$ cat config.mk
export PLATFORM = asap7
export DESIGN_NAME = four_bit_array_multiplier_flat
export DESIGN_NICKNAME = d
export VERILOG_FILES = /design/src/rtl/four_bit_array_multiplier_if.sv /design/src/rtl/four_bit_array_multiplier.sv /design/src/flat_wrapper.sv
export SDC_FILE = /design/constraint.sdc
export NUM_CORES = 1
export LEC_CHECK = 0
export BUFFER_PORTS_ARGS = -buffer_cell BUFx2_ASAP7_75t_R
export CAP_MARGIN = 20
export CORE_AREA = 2 2 6.1 6.3
export CORNER = TC
export CTS_CLUSTER_SIZE = 28
export DETAILED_ROUTE_END_ITERATION = 10
export DIE_AREA = 0 0 8.1 8.3
export HOLD_SLACK_MARGIN = 15.0
export PLACE_DENSITY = 0.81
export SLEW_MARGIN = 15
export SYNTH_ARGS = -nofsm -noshare
export SYNTH_HDL_FRONTEND = slang
export SYNTH_SLANG_ARGS = --single-unit
$ cat constraint.sdc
# times in ps, capacitances in fF
create_clock -name clk -period 1360 [get_ports clk]
set_input_delay 136 -clock clk [delete_from_list [all_inputs] [get_ports clk]]
set_output_delay 136 -clock clk [all_outputs]
set_load 2 [all_outputs]
$ cat src/rtl/four_bit_array_multiplier_if.sv
// Operand/product bundle for the 4x4 array multiplier.
// The master drives the operands and the slave returns the registered product.
interface four_bit_array_multiplier_if;
    logic [3:0] a;
    logic [3:0] b;
    logic [7:0] p;

    modport master (
        output a,
        output b,
        input  p
    );

    modport slave (
        input  a,
        input  b,
        output p
    );
endinterface

$ cat src/rtl/four_bit_array_multiplier.sv
// Unsigned 4x4 array multiplier: AND-gate partial products reduced by rows of adder cells,
// with the 8-bit product captured in a single register stage.
module four_bit_array_multiplier (
    input  logic                        clk,
    input  logic                        rst,
    four_bit_array_multiplier_if.slave  mul_if
);

    logic [3:0] pp [4];
    logic [7:0] p_d;
    logic [7:0] p_q;

    // Row acc holds the running sums, cy the ripple carry, y the shifted previous row.
    logic [3:0] acc;
    logic [3:0] y;
    logic       cy;
    logic       x;

    genvar gi, gj;
    generate
        for (gi = 0; gi < 4; gi++) begin : g_pp_row
            for (gj = 0; gj < 4; gj++) begin : g_pp_col
                assign pp[gi][gj] = mul_if.a[gj] & mul_if.b[gi];
            end
        end
    endgenerate

    // Each row adds pp[i] to the previous row shifted right by one. The row's LSB sum
    // becomes p[i], and its carry-out becomes the MSB of the next row's input.
    // Row 1's LSB cell has no carry-in, so it behaves as a half adder.
    always_comb begin
        p_d    = '0;
        acc    = pp[0];
        y      = '0;
        cy     = 1'b0;
        x      = 1'b0;
        p_d[0] = pp[0][0];
        for (int i = 1; i < 4; i++) begin
            y  = {cy, acc[3:1]};
            cy = 1'b0;
            for (int j = 0; j < 4; j++) begin
                x      = pp[i][j];
                acc[j] = x ^ y[j] ^ cy;
                cy     = (x & y[j]) | (cy & (x ^ y[j]));
            end
            p_d[i] = acc[0];
        end
        p_d[7:4] = {cy, acc[3:1]};
    end

    always_ff @(posedge clk or posedge rst) begin
        if (rst) begin
            p_q <= 8'h00;
        end else begin
            p_q <= p_d;
        end
    end

    assign mul_if.p = p_q;

endmodule

$ cat src/flat_wrapper.sv
// flat-port wrapper written by rule: the top's interface ports become plain ports
module four_bit_array_multiplier_flat 
  (clk, rst, mul_if_a, mul_if_b, mul_if_p);
  four_bit_array_multiplier_if mul_if_i ();
  input  logic clk;
  input  logic rst;
  input wire logic [$bits(mul_if_i.a)-1:0] mul_if_a;
  input wire logic [$bits(mul_if_i.b)-1:0] mul_if_b;
  output wire logic [$bits(mul_if_i.p)-1:0] mul_if_p;
  assign mul_if_i.a = mul_if_a;
  assign mul_if_i.b = mul_if_b;
  assign mul_if_p = mul_if_i.p;
  four_bit_array_multiplier u_core (.clk(clk), .rst(rst), .mul_if(mul_if_i));
endmodule
======== Yosys cells after proc, flatten, opt, wreduce, memory -nomap -nowiden ========
Index checks and enable logic that the tools add are counted.
word-level totals
  word-level logic and storage cells ...... 65
  flip-flop bits (word level) ............. 8
  output and inout port bits .............. 8
cells by class
  bitwise logic cells ..................... 64
operator list
  cell               count
  AND 1 bit          36
  bitwise XOR 1 bit  20
  OR 1 bit           8

======== Depth between registers and ports, before layout ========
Gate-level depths: netlist of the first run.
  word-level depth ........................ 16
  mapped depth ............................ 15

======== Worst setup path before layout of the first run ========
Ideal clock, no wire load.
  kind .................................... input to register
  start ................................... input mul_if_a[1]
  end ..................................... register u_core.p_q[6], in the netlist u_core.mul_if.p[6]
  arrival ................................. 531.5 ps
  required time ........................... 1338.4 ps
  setup slack ............................. 806.9 ps
  stages on the path ...................... 15
  path buffers ............................ 0
  cell sequence ........................... AND2x2 > AND2x2 > FAx1 > INVx1 > AND3x1 > FAx1 > INVx1 > FAx1 > INVx1 > FAx1 > INVx1 > FAx1 > INVx1 > FAx1 > INVx1
on the way
  cells in the longest elaborated chain, start to end .. 15
  elaborated cells between the ends (all ways) .. 42
ends and longest elaborated chain
  element                                                line                                                              RTL
  start, declared                                        flat_wrapper.sv:7                                                 input wire logic [$bits(mul_if_i.a)-1:0] mul_if_a;
  AND 1 bit                                              four_bit_array_multiplier.sv:23                                   assign pp[gi][gj] = mul_if.a[gj] & mul_if.b[gi];
  AND 1 bit / bitwise XOR 1 bit (equally long branches)  four_bit_array_multiplier.sv:44, four_bit_array_multiplier.sv:43
  AND 1 bit                                              four_bit_array_multiplier.sv:44                                   cy = (x & y[j]) | (cy & (x ^ y[j]));
  OR 1 bit                                               four_bit_array_multiplier.sv:44
  AND 1 bit / bitwise XOR 1 bit (equally long branches)  four_bit_array_multiplier.sv:44, four_bit_array_multiplier.sv:43
  OR 1 bit / bitwise XOR 1 bit (equally long branches)   four_bit_array_multiplier.sv:44, four_bit_array_multiplier.sv:43
  bitwise XOR 1 bit / AND 1 bit (equally long branches)  four_bit_array_multiplier.sv:43, four_bit_array_multiplier.sv:44
  bitwise XOR 1 bit / OR 1 bit (equally long branches)   four_bit_array_multiplier.sv:43, four_bit_array_multiplier.sv:44
  bitwise XOR 1 bit / AND 1 bit (equally long branches)  four_bit_array_multiplier.sv:43, four_bit_array_multiplier.sv:44
  bitwise XOR 1 bit / OR 1 bit (equally long branches)   four_bit_array_multiplier.sv:44
  AND 1 bit / bitwise XOR 1 bit (equally long branches)  four_bit_array_multiplier.sv:44, four_bit_array_multiplier.sv:43
  OR 1 bit / bitwise XOR 1 bit (equally long branches)   four_bit_array_multiplier.sv:44
  AND 1 bit                                              four_bit_array_multiplier.sv:44
  OR 1 bit                                               four_bit_array_multiplier.sv:44
  bitwise XOR 1 bit (*)                                  four_bit_array_multiplier.sv:43                                   acc[j] = x ^ y[j] ^ cy;
  via u_core.acc[3]                                      four_bit_array_multiplier.sv:14                                   logic [3:0] acc;
  end signal, assigned                                   four_bit_array_multiplier.sv:55                                   p_q <= p_d;
  end, declared                                          four_bit_array_multiplier.sv:11                                   logic [7:0] p_q;
Mark *: on every way through the listed nets, which the timed path passes. The rest lies on a longest branch.

======== Worst setup path after layout of the first run ========
  start ................................... input mul_if_b[1]
  end ..................................... register u_core.p_q[6], in the netlist u_core.mul_if.p[6]
on the way
  cells in the longest elaborated chain, start to end .. 15
  elaborated cells between the ends (all ways) .. 44
ends and longest elaborated chain
  element                                                line                                                              RTL
  start, declared                                        flat_wrapper.sv:8                                                 input wire logic [$bits(mul_if_i.b)-1:0] mul_if_b;
  AND 1 bit                                              four_bit_array_multiplier.sv:23
  AND 1 bit / bitwise XOR 1 bit (equally long branches)  four_bit_array_multiplier.sv:44, four_bit_array_multiplier.sv:43
  AND 1 bit                                              four_bit_array_multiplier.sv:44
  OR 1 bit                                               four_bit_array_multiplier.sv:44
  AND 1 bit / bitwise XOR 1 bit (equally long branches)  four_bit_array_multiplier.sv:44, four_bit_array_multiplier.sv:43
  OR 1 bit / bitwise XOR 1 bit (equally long branches)   four_bit_array_multiplier.sv:44, four_bit_array_multiplier.sv:43
  bitwise XOR 1 bit / AND 1 bit (equally long branches)  four_bit_array_multiplier.sv:43, four_bit_array_multiplier.sv:44
  bitwise XOR 1 bit / OR 1 bit (equally long branches)   four_bit_array_multiplier.sv:43, four_bit_array_multiplier.sv:44
  bitwise XOR 1 bit / AND 1 bit (equally long branches)  four_bit_array_multiplier.sv:43, four_bit_array_multiplier.sv:44
  bitwise XOR 1 bit / OR 1 bit (equally long branches)   four_bit_array_multiplier.sv:44
  AND 1 bit / bitwise XOR 1 bit (equally long branches)  four_bit_array_multiplier.sv:44, four_bit_array_multiplier.sv:43
  OR 1 bit / bitwise XOR 1 bit (equally long branches)   four_bit_array_multiplier.sv:44
  AND 1 bit                                              four_bit_array_multiplier.sv:44
  OR 1 bit                                               four_bit_array_multiplier.sv:44
  bitwise XOR 1 bit (*)                                  four_bit_array_multiplier.sv:43
  via u_core.acc[3]                                      four_bit_array_multiplier.sv:14
Marks and branches as above.

==> results of run 1 <==
## area by class of cell
cell class | count | area [µm²] | area share (%)
Multi-Input combinational cell | 39 | 4.64 | 40.9
Sequential cell | 8 | 3.03 | 26.7
Timing Repair Buffer | 17 | 1.24 | 10.9
Inverter | 22 | 0.991 | 8.74
Tap cell | 30 | 0.875 | 7.71
Tie cell | 8 | 0.350 | 3.08
Clock buffer | 3 | 0.219 | 1.93
## where the power goes
group / leakage (nW) / total (mW) / switching, mW / internal (mW)
Combinational: 5.43 / 0.00913 / 0.00502 / 0.00411
Sequential: 1.36 / 0.00769 / 0.000331 / 0.00736
Clock: 0.205 / 0.00438 / 0.00213 / 0.00225
Total: 7.00 / 0.0212 / 0.00748 / 0.0137
## per-layer routing
metal  vias up  GRT usage, %  routed length, µm  part of all wire [%]
M1         233             -                  -                     -
M6           0             0                  0                     0
M4           6          1.50                 17                    13
M7           -             0                  0                     0
M5           0          2.18                 10                   7.7
M2         311          4.40                 42                    32
M3          22          5.25                 60                    46
## worst max-delay path: cells and delay by family
family | cells | cell delay [ps]
adders and majority gates | 6 | 228
buffers and inverters | 7 | 130
and+or+nand+nor | 3 | 87
## through the flow
step / setup WS, ps / utilization (%) / hold slack, ps / total power, mW / cells
6_report: 795 / 70.1 / 110 / 0.0212 / 127
5_1_grt: 774 / 70.1 / 110 / 0.0221 / 127
4_1_cts: 791 / 70.1 / 111 / 0.0214 / 127
3_5_place_dp: 751 / 68.7 / 151 / 0.0171 / 124
3_3_place_gp: 763 / 68.7 / 151 / 0.0170 / 124
2_1_floorplan: 807 / - / 132 / 0.0143 / 77
## logic make-up after synthesis
kind of cell,Yosys count,synth area share (%)
buffers and inverters,22,11.4
other,1,0.503
and+or+nand+nor,21,21.1
AOI/OAI and AO/OA,6,7.54
adders and majority gates,8,17.1
DFF,8,34.8
xor gates and xnor gates,4,7.54
## cells in the mapped netlist
cell / n / area [µm²]
MAJx2: 2 / 0.262
AOI21x1: 3 / 0.350
AO21x1: 1 / 0.0875
AND2x2: 12 / 1.05
NAND2x1: 2 / 0.175
OA21x2: 1 / 0.102
XNOR2x2: 3 / 0.481
AND3x1: 3 / 0.262
DFFASRHQNx1: 8 / 3.03
AO32x1: 1 / 0.117
TIEHIx1: 1 / 0.0437
INVx1: 21 / 0.919
XNOR2x1: 1 / 0.175
INVx3: 1 / 0.0729
NOR2x1: 4 / 0.350
FAx1: 6 / 1.22
## final timing paths
check	endpoint	slack, ps	depth (start not counted)
max	u_core.mul_if.p[6]	795	16
min	u_core.mul_if.p[4]	110	2
max in group asynchronous	u_core.mul_if.p[5]	1234	2
min in group clk	u_core.mul_if.p[3]	126	3
==> impl_metrics.py, run 1 <==
metrics = {
    "outcome": {
        "status": "completed",
    },
    "die": {
        "die_area_um2": 67.2,
        "rows": 15,
        "ios": 18,
        "core_region_area_um2": 16.2,
        "die_y_um": 8.30,
        "die_x_um": 8.10,
        "start_util_pct": 53.8,
    },
    "route": {
        "wl_per_cell_um": 1.02,
        "via_per_inst": 4.50,
        "drtIter0Drc": 9,
        "drc": 0,
        "drt-pass1-iter-count": 2,
        "wl_um": 130,
        "num_vias": 572,
        "antenna_left": 0,
    },
    "worst_hold_path": {
        "hold_class": "input port to asynchronous set/reset pin",
    },
    "critical_path": {
        "cp_data_required_time_ps": 1378,
        "crit_start": "mul_if_b[1]",
        "crit_fanout": 7,
        "worst_path_max_delay_cell": "FAx1",
        "cp-start-kind": "input port",
        "crit_type": "input port to register",
        "cpPeakStageDelay_ps": 62,
        "cp-end-kind": "register",
        "arrival_ps": 584,
        "crit_chain": "BUFx2 -> AND2x2 -> AND2x2 -> FAx1 -> INVx1 -> AND3x1 -> FAx1 -> INVx1 -> FAx1 -> INVx1 -> FAx1 -> INVx1 -> FAx1 -> INVx1 -> FAx1 -> INVx1",
    },
    "timing": {
        "tightest_slew_ps": 70.4,
        "slew_violations": 0,
        "rsz0062_at_grt": "no",
        "timing.fmax_mhz": 1770,
        "fin_crit_ps": 565,
        "slew_headroom_pct": 78.0,
        "setup_violations": 0,
        "setup-tns-final_ps": 0,
        "hold_viol": 0,
        "period_share_pct": 41.6,
    },
    "job": {
        "maxCapViolCount": 0,
    },
    "cts": {
        "cts_hold_buffers": 0,
        "clock_sinks": 8,
        "cts_tree": "built",
        "cts_resized": 0,
        "clkTransAtPathRegs_ps": 14,
        "cts_setup_buffers": 0,
        "numCtsBuffers": 3,
        "h-tree-depth": 1,
        "cts_root_buf": "BUFx2",
        "clock_path_buffers": 2,
    },
    "placed_design": {
        "hpwl_um": 129,
        "placed_area_um2": 11.1,
        "routabilityCongestion": 0.506,
        "place.port_buffers": 17,
    },
    "logic_synthesis": {
        "syn_area_um2": 8.70,
        "synth_cell_types": 16,
        "synth_warnings": 1,
        "avgSynthCellArea_um2": 0.124,
        "synth_cells": 70,
        "ys_seq_area_share_pct": 34.8,
        "ys_ff_latch": 8,
    },
    "final_layout": {
        "layout-drive-gt1-share_pct": 40.2,
        "fin_nets": 115,
        "final_cell_mix": "21 x INVx1, 20 x BUFx2, 12 x AND2x2",
        "diodes": 0,
        "final_area_um2": 11.3,
        "largest_reg_flops": 8,
        "layout_commonest_cell": "INVx1",
        "nFillCells": 108,
        "syn2layout_area_growth_pct": 30.3,
    },
    "power": {
        "ir_worst_vdd_uv": 570,
        "total_leakage_power_nw": 7.00,
        "p_per_area_nw_per_um2": 1870,
    },
    "grt": {
        "grt_pass1_wl_um": 231,
        "grt_util_all_layers_pct": 2.69,
        "grt_max_degree": 9,
        "grt_pass1_vias": 596,
        "overflow": 0,
    },
}
(Power assumes the default switching activity.)
==> run 2: changes to the inputs <==
CORE_AREA = default   (was 2 2 6.1 6.3)
CORE_ASPECT_RATIO = 0.9   (was default)
CORE_MARGIN = 2   (was default)
CORE_UTILIZATION = 46   (was default)
DIE_AREA = default   (was 0 0 8.1 8.3)
PLACE_DENSITY = 0.75   (was 0.81)
clock period = 500 ps   (was 1360 ps; I/O delays follow)
==> impl_metrics.py, run 2 (synthesized netlist as in run 1, its figures left out) <==
metrics = {
    "job": {
        "maxCapViolCount": 0,
    },
    "worst_hold_path": {
        "hold_class": "input port to asynchronous set/reset pin",
    },
    "final_layout": {
        "diodes": 0,
        "syn2layout_area_growth_pct": 36.7,
        "layout.cells.non_filler": 132,
        "layout-drive-gt1-share_pct": 44.2,
        "final_cell_mix": "21 x INVx1, 20 x BUFx2, 12 x AND2x2",
        "nFillCells": 118,
        "largest_reg_flops": 8,
        "fin_nets": 122,
        "layout_commonest_cell": "INVx1",
    },
    "grt": {
        "grt_util_all_layers_pct": 2.73,
        "grt_pass1_wl_um": 238,
        "grt_max_degree": 9,
        "overflow": 0,
        "grt_pass1_vias": 606,
    },
    "critical_path": {
        "crit_type": "input port to register",
        "crit_start": "mul_if_b[0]",
        "cp-end-kind": "register",
        "cp_data_required_time_ps": 518,
        "cp-start-kind": "input port",
        "crit_fanout": 4,
        "arrival_ps": 469,
    },
    "timing": {
        "setup-tns-final_ps": 0,
        "slew_headroom_pct": 79.2,
        "hold_viol": 0,
        "tightest_slew_ps": 66.6,
        "period_share_pct": 90.3,
        "rsz0062_at_grt": "no",
        "setup_violations": 0,
        "fin_crit_ps": 452,
        "timing.fmax_mhz": 2210,
        "slew_violations": 0,
    },
    "route": {
        "drc": 0,
        "antenna_left": 0,
        "via_per_inst": 4.45,
        "wl_um": 141,
        "drt-pass1-iter-count": 2,
        "drtIter0Drc": 17,
        "wl_per_cell_um": 1.07,
        "num_vias": 588,
    },
    "placed_design": {
        "dp_cells": 129,
        "routabilityCongestion": 0.494,
        "place.port_buffers": 17,
        "hpwl_um": 137,
    },
    "outcome": {
        "status": "completed",
    },
    "cts": {
        "clock_sinks": 8,
        "clkTransAtPathRegs_ps": 14,
        "cts_setup_buffers": 0,
        "cts_resized": 0,
        "cts_hold_buffers": 0,
        "cts_tree": "built",
        "clock_path_buffers": 2,
        "h-tree-depth": 1,
        "cts_root_buf": "BUFx2",
        "numCtsBuffers": 3,
    },
    "die": {
        "die_y_um": 8.13,
        "rows": 14,
        "die_x_um": 8.59,
        "die_area_um2": 69.8,
        "ios": 18,
        "start_util_pct": 51.4,
        "core_region_area_um2": 16.9,
    },
    "power": {
        "ir_worst_vdd_uv": 1940,
        "p_per_area_nw_per_um2": 4950,
        "total_leakage_power_nw": 7.86,
    },
}
[run 2: power by group]
group	internal, mW	switching (mW)	total, mW
Clock	0.00610	0.00560	0.0117
Sequential	0.0200	0.000939	0.0210
Combinational	0.0124	0.0139	0.0263
[run 2: layout make-up]
cell class | count | area, µm² | area share (%)
clock buffer | 3 | 0.219 | 1.84
timing repair buffer | 24 | 1.85 | 15.6
tie | 8 | 0.350 | 2.94
tap | 28 | 0.816 | 6.86
sequential | 8 | 3.03 | 25.5
inverter | 22 | 0.991 | 8.33
multi-input combinational | 39 | 4.64 | 39.0
[run 2: final timing paths]
check	endpoint	slack (ps)	cells after the start
worst min-delay path	u_core.mul_if.p[1]	24	2
max in group asynchronous	u_core.mul_if.p[5]	460	2
worst max-delay path	u_core.mul_if.p[6]	48	16
min in group clk	u_core.mul_if.p[0]	36	2
[run 2: metrics by stage]
step                      setup slack (ps)  hold slack (ps)  instance area (µm²)  power (mW)  util [%]
after floorplan                       32.9             45.6                 9.01      0.0390         -
after global placement                10.4             64.4                 11.7      0.0476      68.9
after detailed placement              4.46             65.2                 11.7      0.0481      68.9
after CTS                             45.3             24.2                 11.9      0.0597      70.2
after global routing                  22.3             25.3                 11.9      0.0613      70.2
final                                 48.5             24.0                 11.9      0.0589      70.2
[run 2: layer usage]
layer  vias to the layer above  global-route usage (%)  wire length (µm)
M4                           9                   0.798                 9
M2                         310                    4.32                46
M3                          22                    5.38                69
M5                           0                    3.00                16
M1                         247                       -                 -
M7                           -                       0                 0
M6                           0                       0                 0
[run 2: critical path, cell delays in order]
cell and delay [ps]:
BUFx2 20, AND2x2 23, AND2x2 21, FAx1 57, INVx1 16, AND3x1 33, FAx1 20, INVx1 17
FAx1 54, INVx1 19, FAx1 25, INVx1 17, FAx1 22, INVx1 19, FAx1 42, INVx1 12
==> run 3: changes to the inputs <==
CORE_ASPECT_RATIO = default   (was 0.9)
CORE_UTILIZATION = 49   (was 46)
CTS_BUF_LIST = BUFx2_ASAP7_75t_R   (was default)
PLACE_DENSITY = 0.79   (was 0.75)
==> impl_metrics.py, run 3 (synthesized netlist as in run 1, its figures left out) <==
metrics = {
    "final_layout": {
        "diodes": 0,
        "layout_commonest_cell": "INVx1",
        "syn2layout_area_growth_pct": 38.4,
        "fin_nets": 123,
        "final_cell_mix": "21 x INVx1, 20 x BUFx2, 12 x AND2x2",
        "layout-drive-gt1-share_pct": 44.8,
        "utilization_pct": 71.5,
        "largest_reg_flops": 8,
    },
    "cts": {
        "numCtsBuffers": 3,
        "cts_resized": 0,
        "cts_root_buf": "BUFx2",
        "cts_hold_buffers": 0,
        "clock_sinks": 8,
        "clkTransAtPathRegs_ps": 14,
        "clock_path_buffers": 2,
        "h-tree-depth": 1,
        "cts_tree": "built",
        "cts_setup_buffers": 0,
    },
    "power": {
        "p_sw_mw": 0.0205,
        "p_per_area_nw_per_um2": 4920,
        "comb_power_share_pct": 44.6,
        "total_leakage_power_nw": 7.98,
        "sw_frac_of_total_pct": 34.7,
        "total_power_mw": 0.0592,
        "pwr-share-clk_pct": 20.0,
        "power.internal_mw": 0.0387,
        "pwr-share-seq_pct": 35.4,
        "ir_worst_vdd_uv": 1590,
    },
    "worst_hold_path": {
        "hold_class": "input port to asynchronous set/reset pin",
    },
    "placed_design": {
        "pre_cts_slack_ps": 4.25,
        "place.port_buffers": 17,
        "routabilityCongestion": 0.498,
        "hpwl_um": 137,
    },
    "timing": {
        "hold_viol": 0,
        "setup-tns-final_ps": 0,
        "period_share_pct": 90.4,
        "slew_violations": 0,
        "fin_crit_ps": 452,
        "timing.fmax_mhz": 2210,
        "setup_slack_ps": 47.9,
        "setup_violations": 0,
        "slew_headroom_pct": 79.5,
        "tightest_slew_ps": 65.6,
        "rsz0062_at_grt": "no",
    },
    "grt": {
        "grt_util_all_layers_pct": 2.95,
        "grt_max_degree": 9,
        "grt_pass1_wl_um": 249,
        "overflow": 0,
        "grt_pass1_vias": 592,
    },
    "critical_path": {
        "arrival_ps": 470,
        "critPathTopFamily": "adder cells",
        "cp-end-kind": "register",
        "cp-start-kind": "input port",
        "worst_path_max_delay_cell": "FAx1",
        "crit_chain": "BUFx2 -> AND2x2 -> AND2x2 -> FAx1 -> INVx1 -> AND3x1 -> FAx1 -> INVx1 -> FAx1 -> INVx1 -> FAx1 -> INVx1 -> FAx1 -> INVx1 -> FAx1 -> INVx1",
        "path_buf_inv": 7,
        "cpPeakStageDelay_ps": 58,
        "crit_type": "input port to register",
        "cp_data_required_time_ps": 518,
        "crit_fanout": 4,
    },
    "die": {
        "rows": 15,
        "die_area_um2": 67.5,
        "die_x_um": 8.21,
        "die_y_um": 8.21,
        "core_region_area_um2": 16.8,
        "start_util_pct": 51.7,
        "ios": 18,
    },
    "route": {
        "wl_per_cell_um": 1.04,
        "drc": 0,
        "num_vias": 575,
        "wl_m4_um": 16,
        "antenna_left": 0,
        "route.layer.m2.wl_um": 46,
        "wl_um": 140,
        "top_layer_used": "M5",
        "wl_m3_um": 61,
        "drtIter0Drc": 8,
        "via_per_inst": 4.26,
        "drt-pass1-iter-count": 2,
    },
    "outcome": {
        "status": "completed",
    },
    "job": {
        "maxCapViolCount": 0,
    },
}
-- run 3: cell count changes in the layout (fill, tap and decap cells not counted), sizes merged --
cell  delta
BUF      +1
-- run 3: layer usage --
layer  global-route usage, %  vias to the layer above
M5                      3.25                        0
M3                      5.18                       27
M1                         -                      248
M6                         0                        0
M2                      5.15                      291
M4                      1.15                        9
M7                         0                        -
-- run 3: how the worst max path moves through the flow --
stage | start | endpoint | slack, ps | cells past startpoint
final | mul_if_b[0] | u_core.mul_if.p[6] | 48 | 16
after global routing | mul_if_b[0] | u_core.mul_if.p[6] | 23 | 16
after CTS | mul_if_b[0] | u_core.mul_if.p[6] | 43 | 16
after detailed placement | mul_if_b[0] | u_core.mul_if.p[6] | 4 | 16
after global placement | mul_if_b[0] | u_core.mul_if.p[6] | 14 | 16
after floorplan | mul_if_a[1] | u_core.mul_if.p[6] | 33 | 15
-- run 3: power groups by stage --
stage               registers (mW)  clock network [mW]  logic (mW)
finish                      0.0210              0.0118      0.0264
global route                0.0211              0.0128      0.0282
CTS                         0.0210              0.0120      0.0269
detailed placement          0.0213                   0      0.0269
global placement            0.0213                   0      0.0265
floorplan                   0.0212                   0      0.0177
-- run 3: area by class of cell --
class,instances,area [µm²]
clock buffer,3,0.219
fill,109,4.80
inverter,22,0.991
multi-input combinational,39,4.64
sequential,8,3.03
tap,30,0.875
tie,8,0.350
timing repair buffer,25,1.94
-- run 3: metrics by stage --
step	instance area, µm²	cells	hold WS (ps)
2_1_floorplan	9.01	77	45.6
3_3_place_gp	11.8	132	64.9
3_5_place_dp	11.8	132	65.4
4_1_cts	12.0	135	24.2
5_1_grt	12.0	135	23.9
6_report	12.0	135	23.5
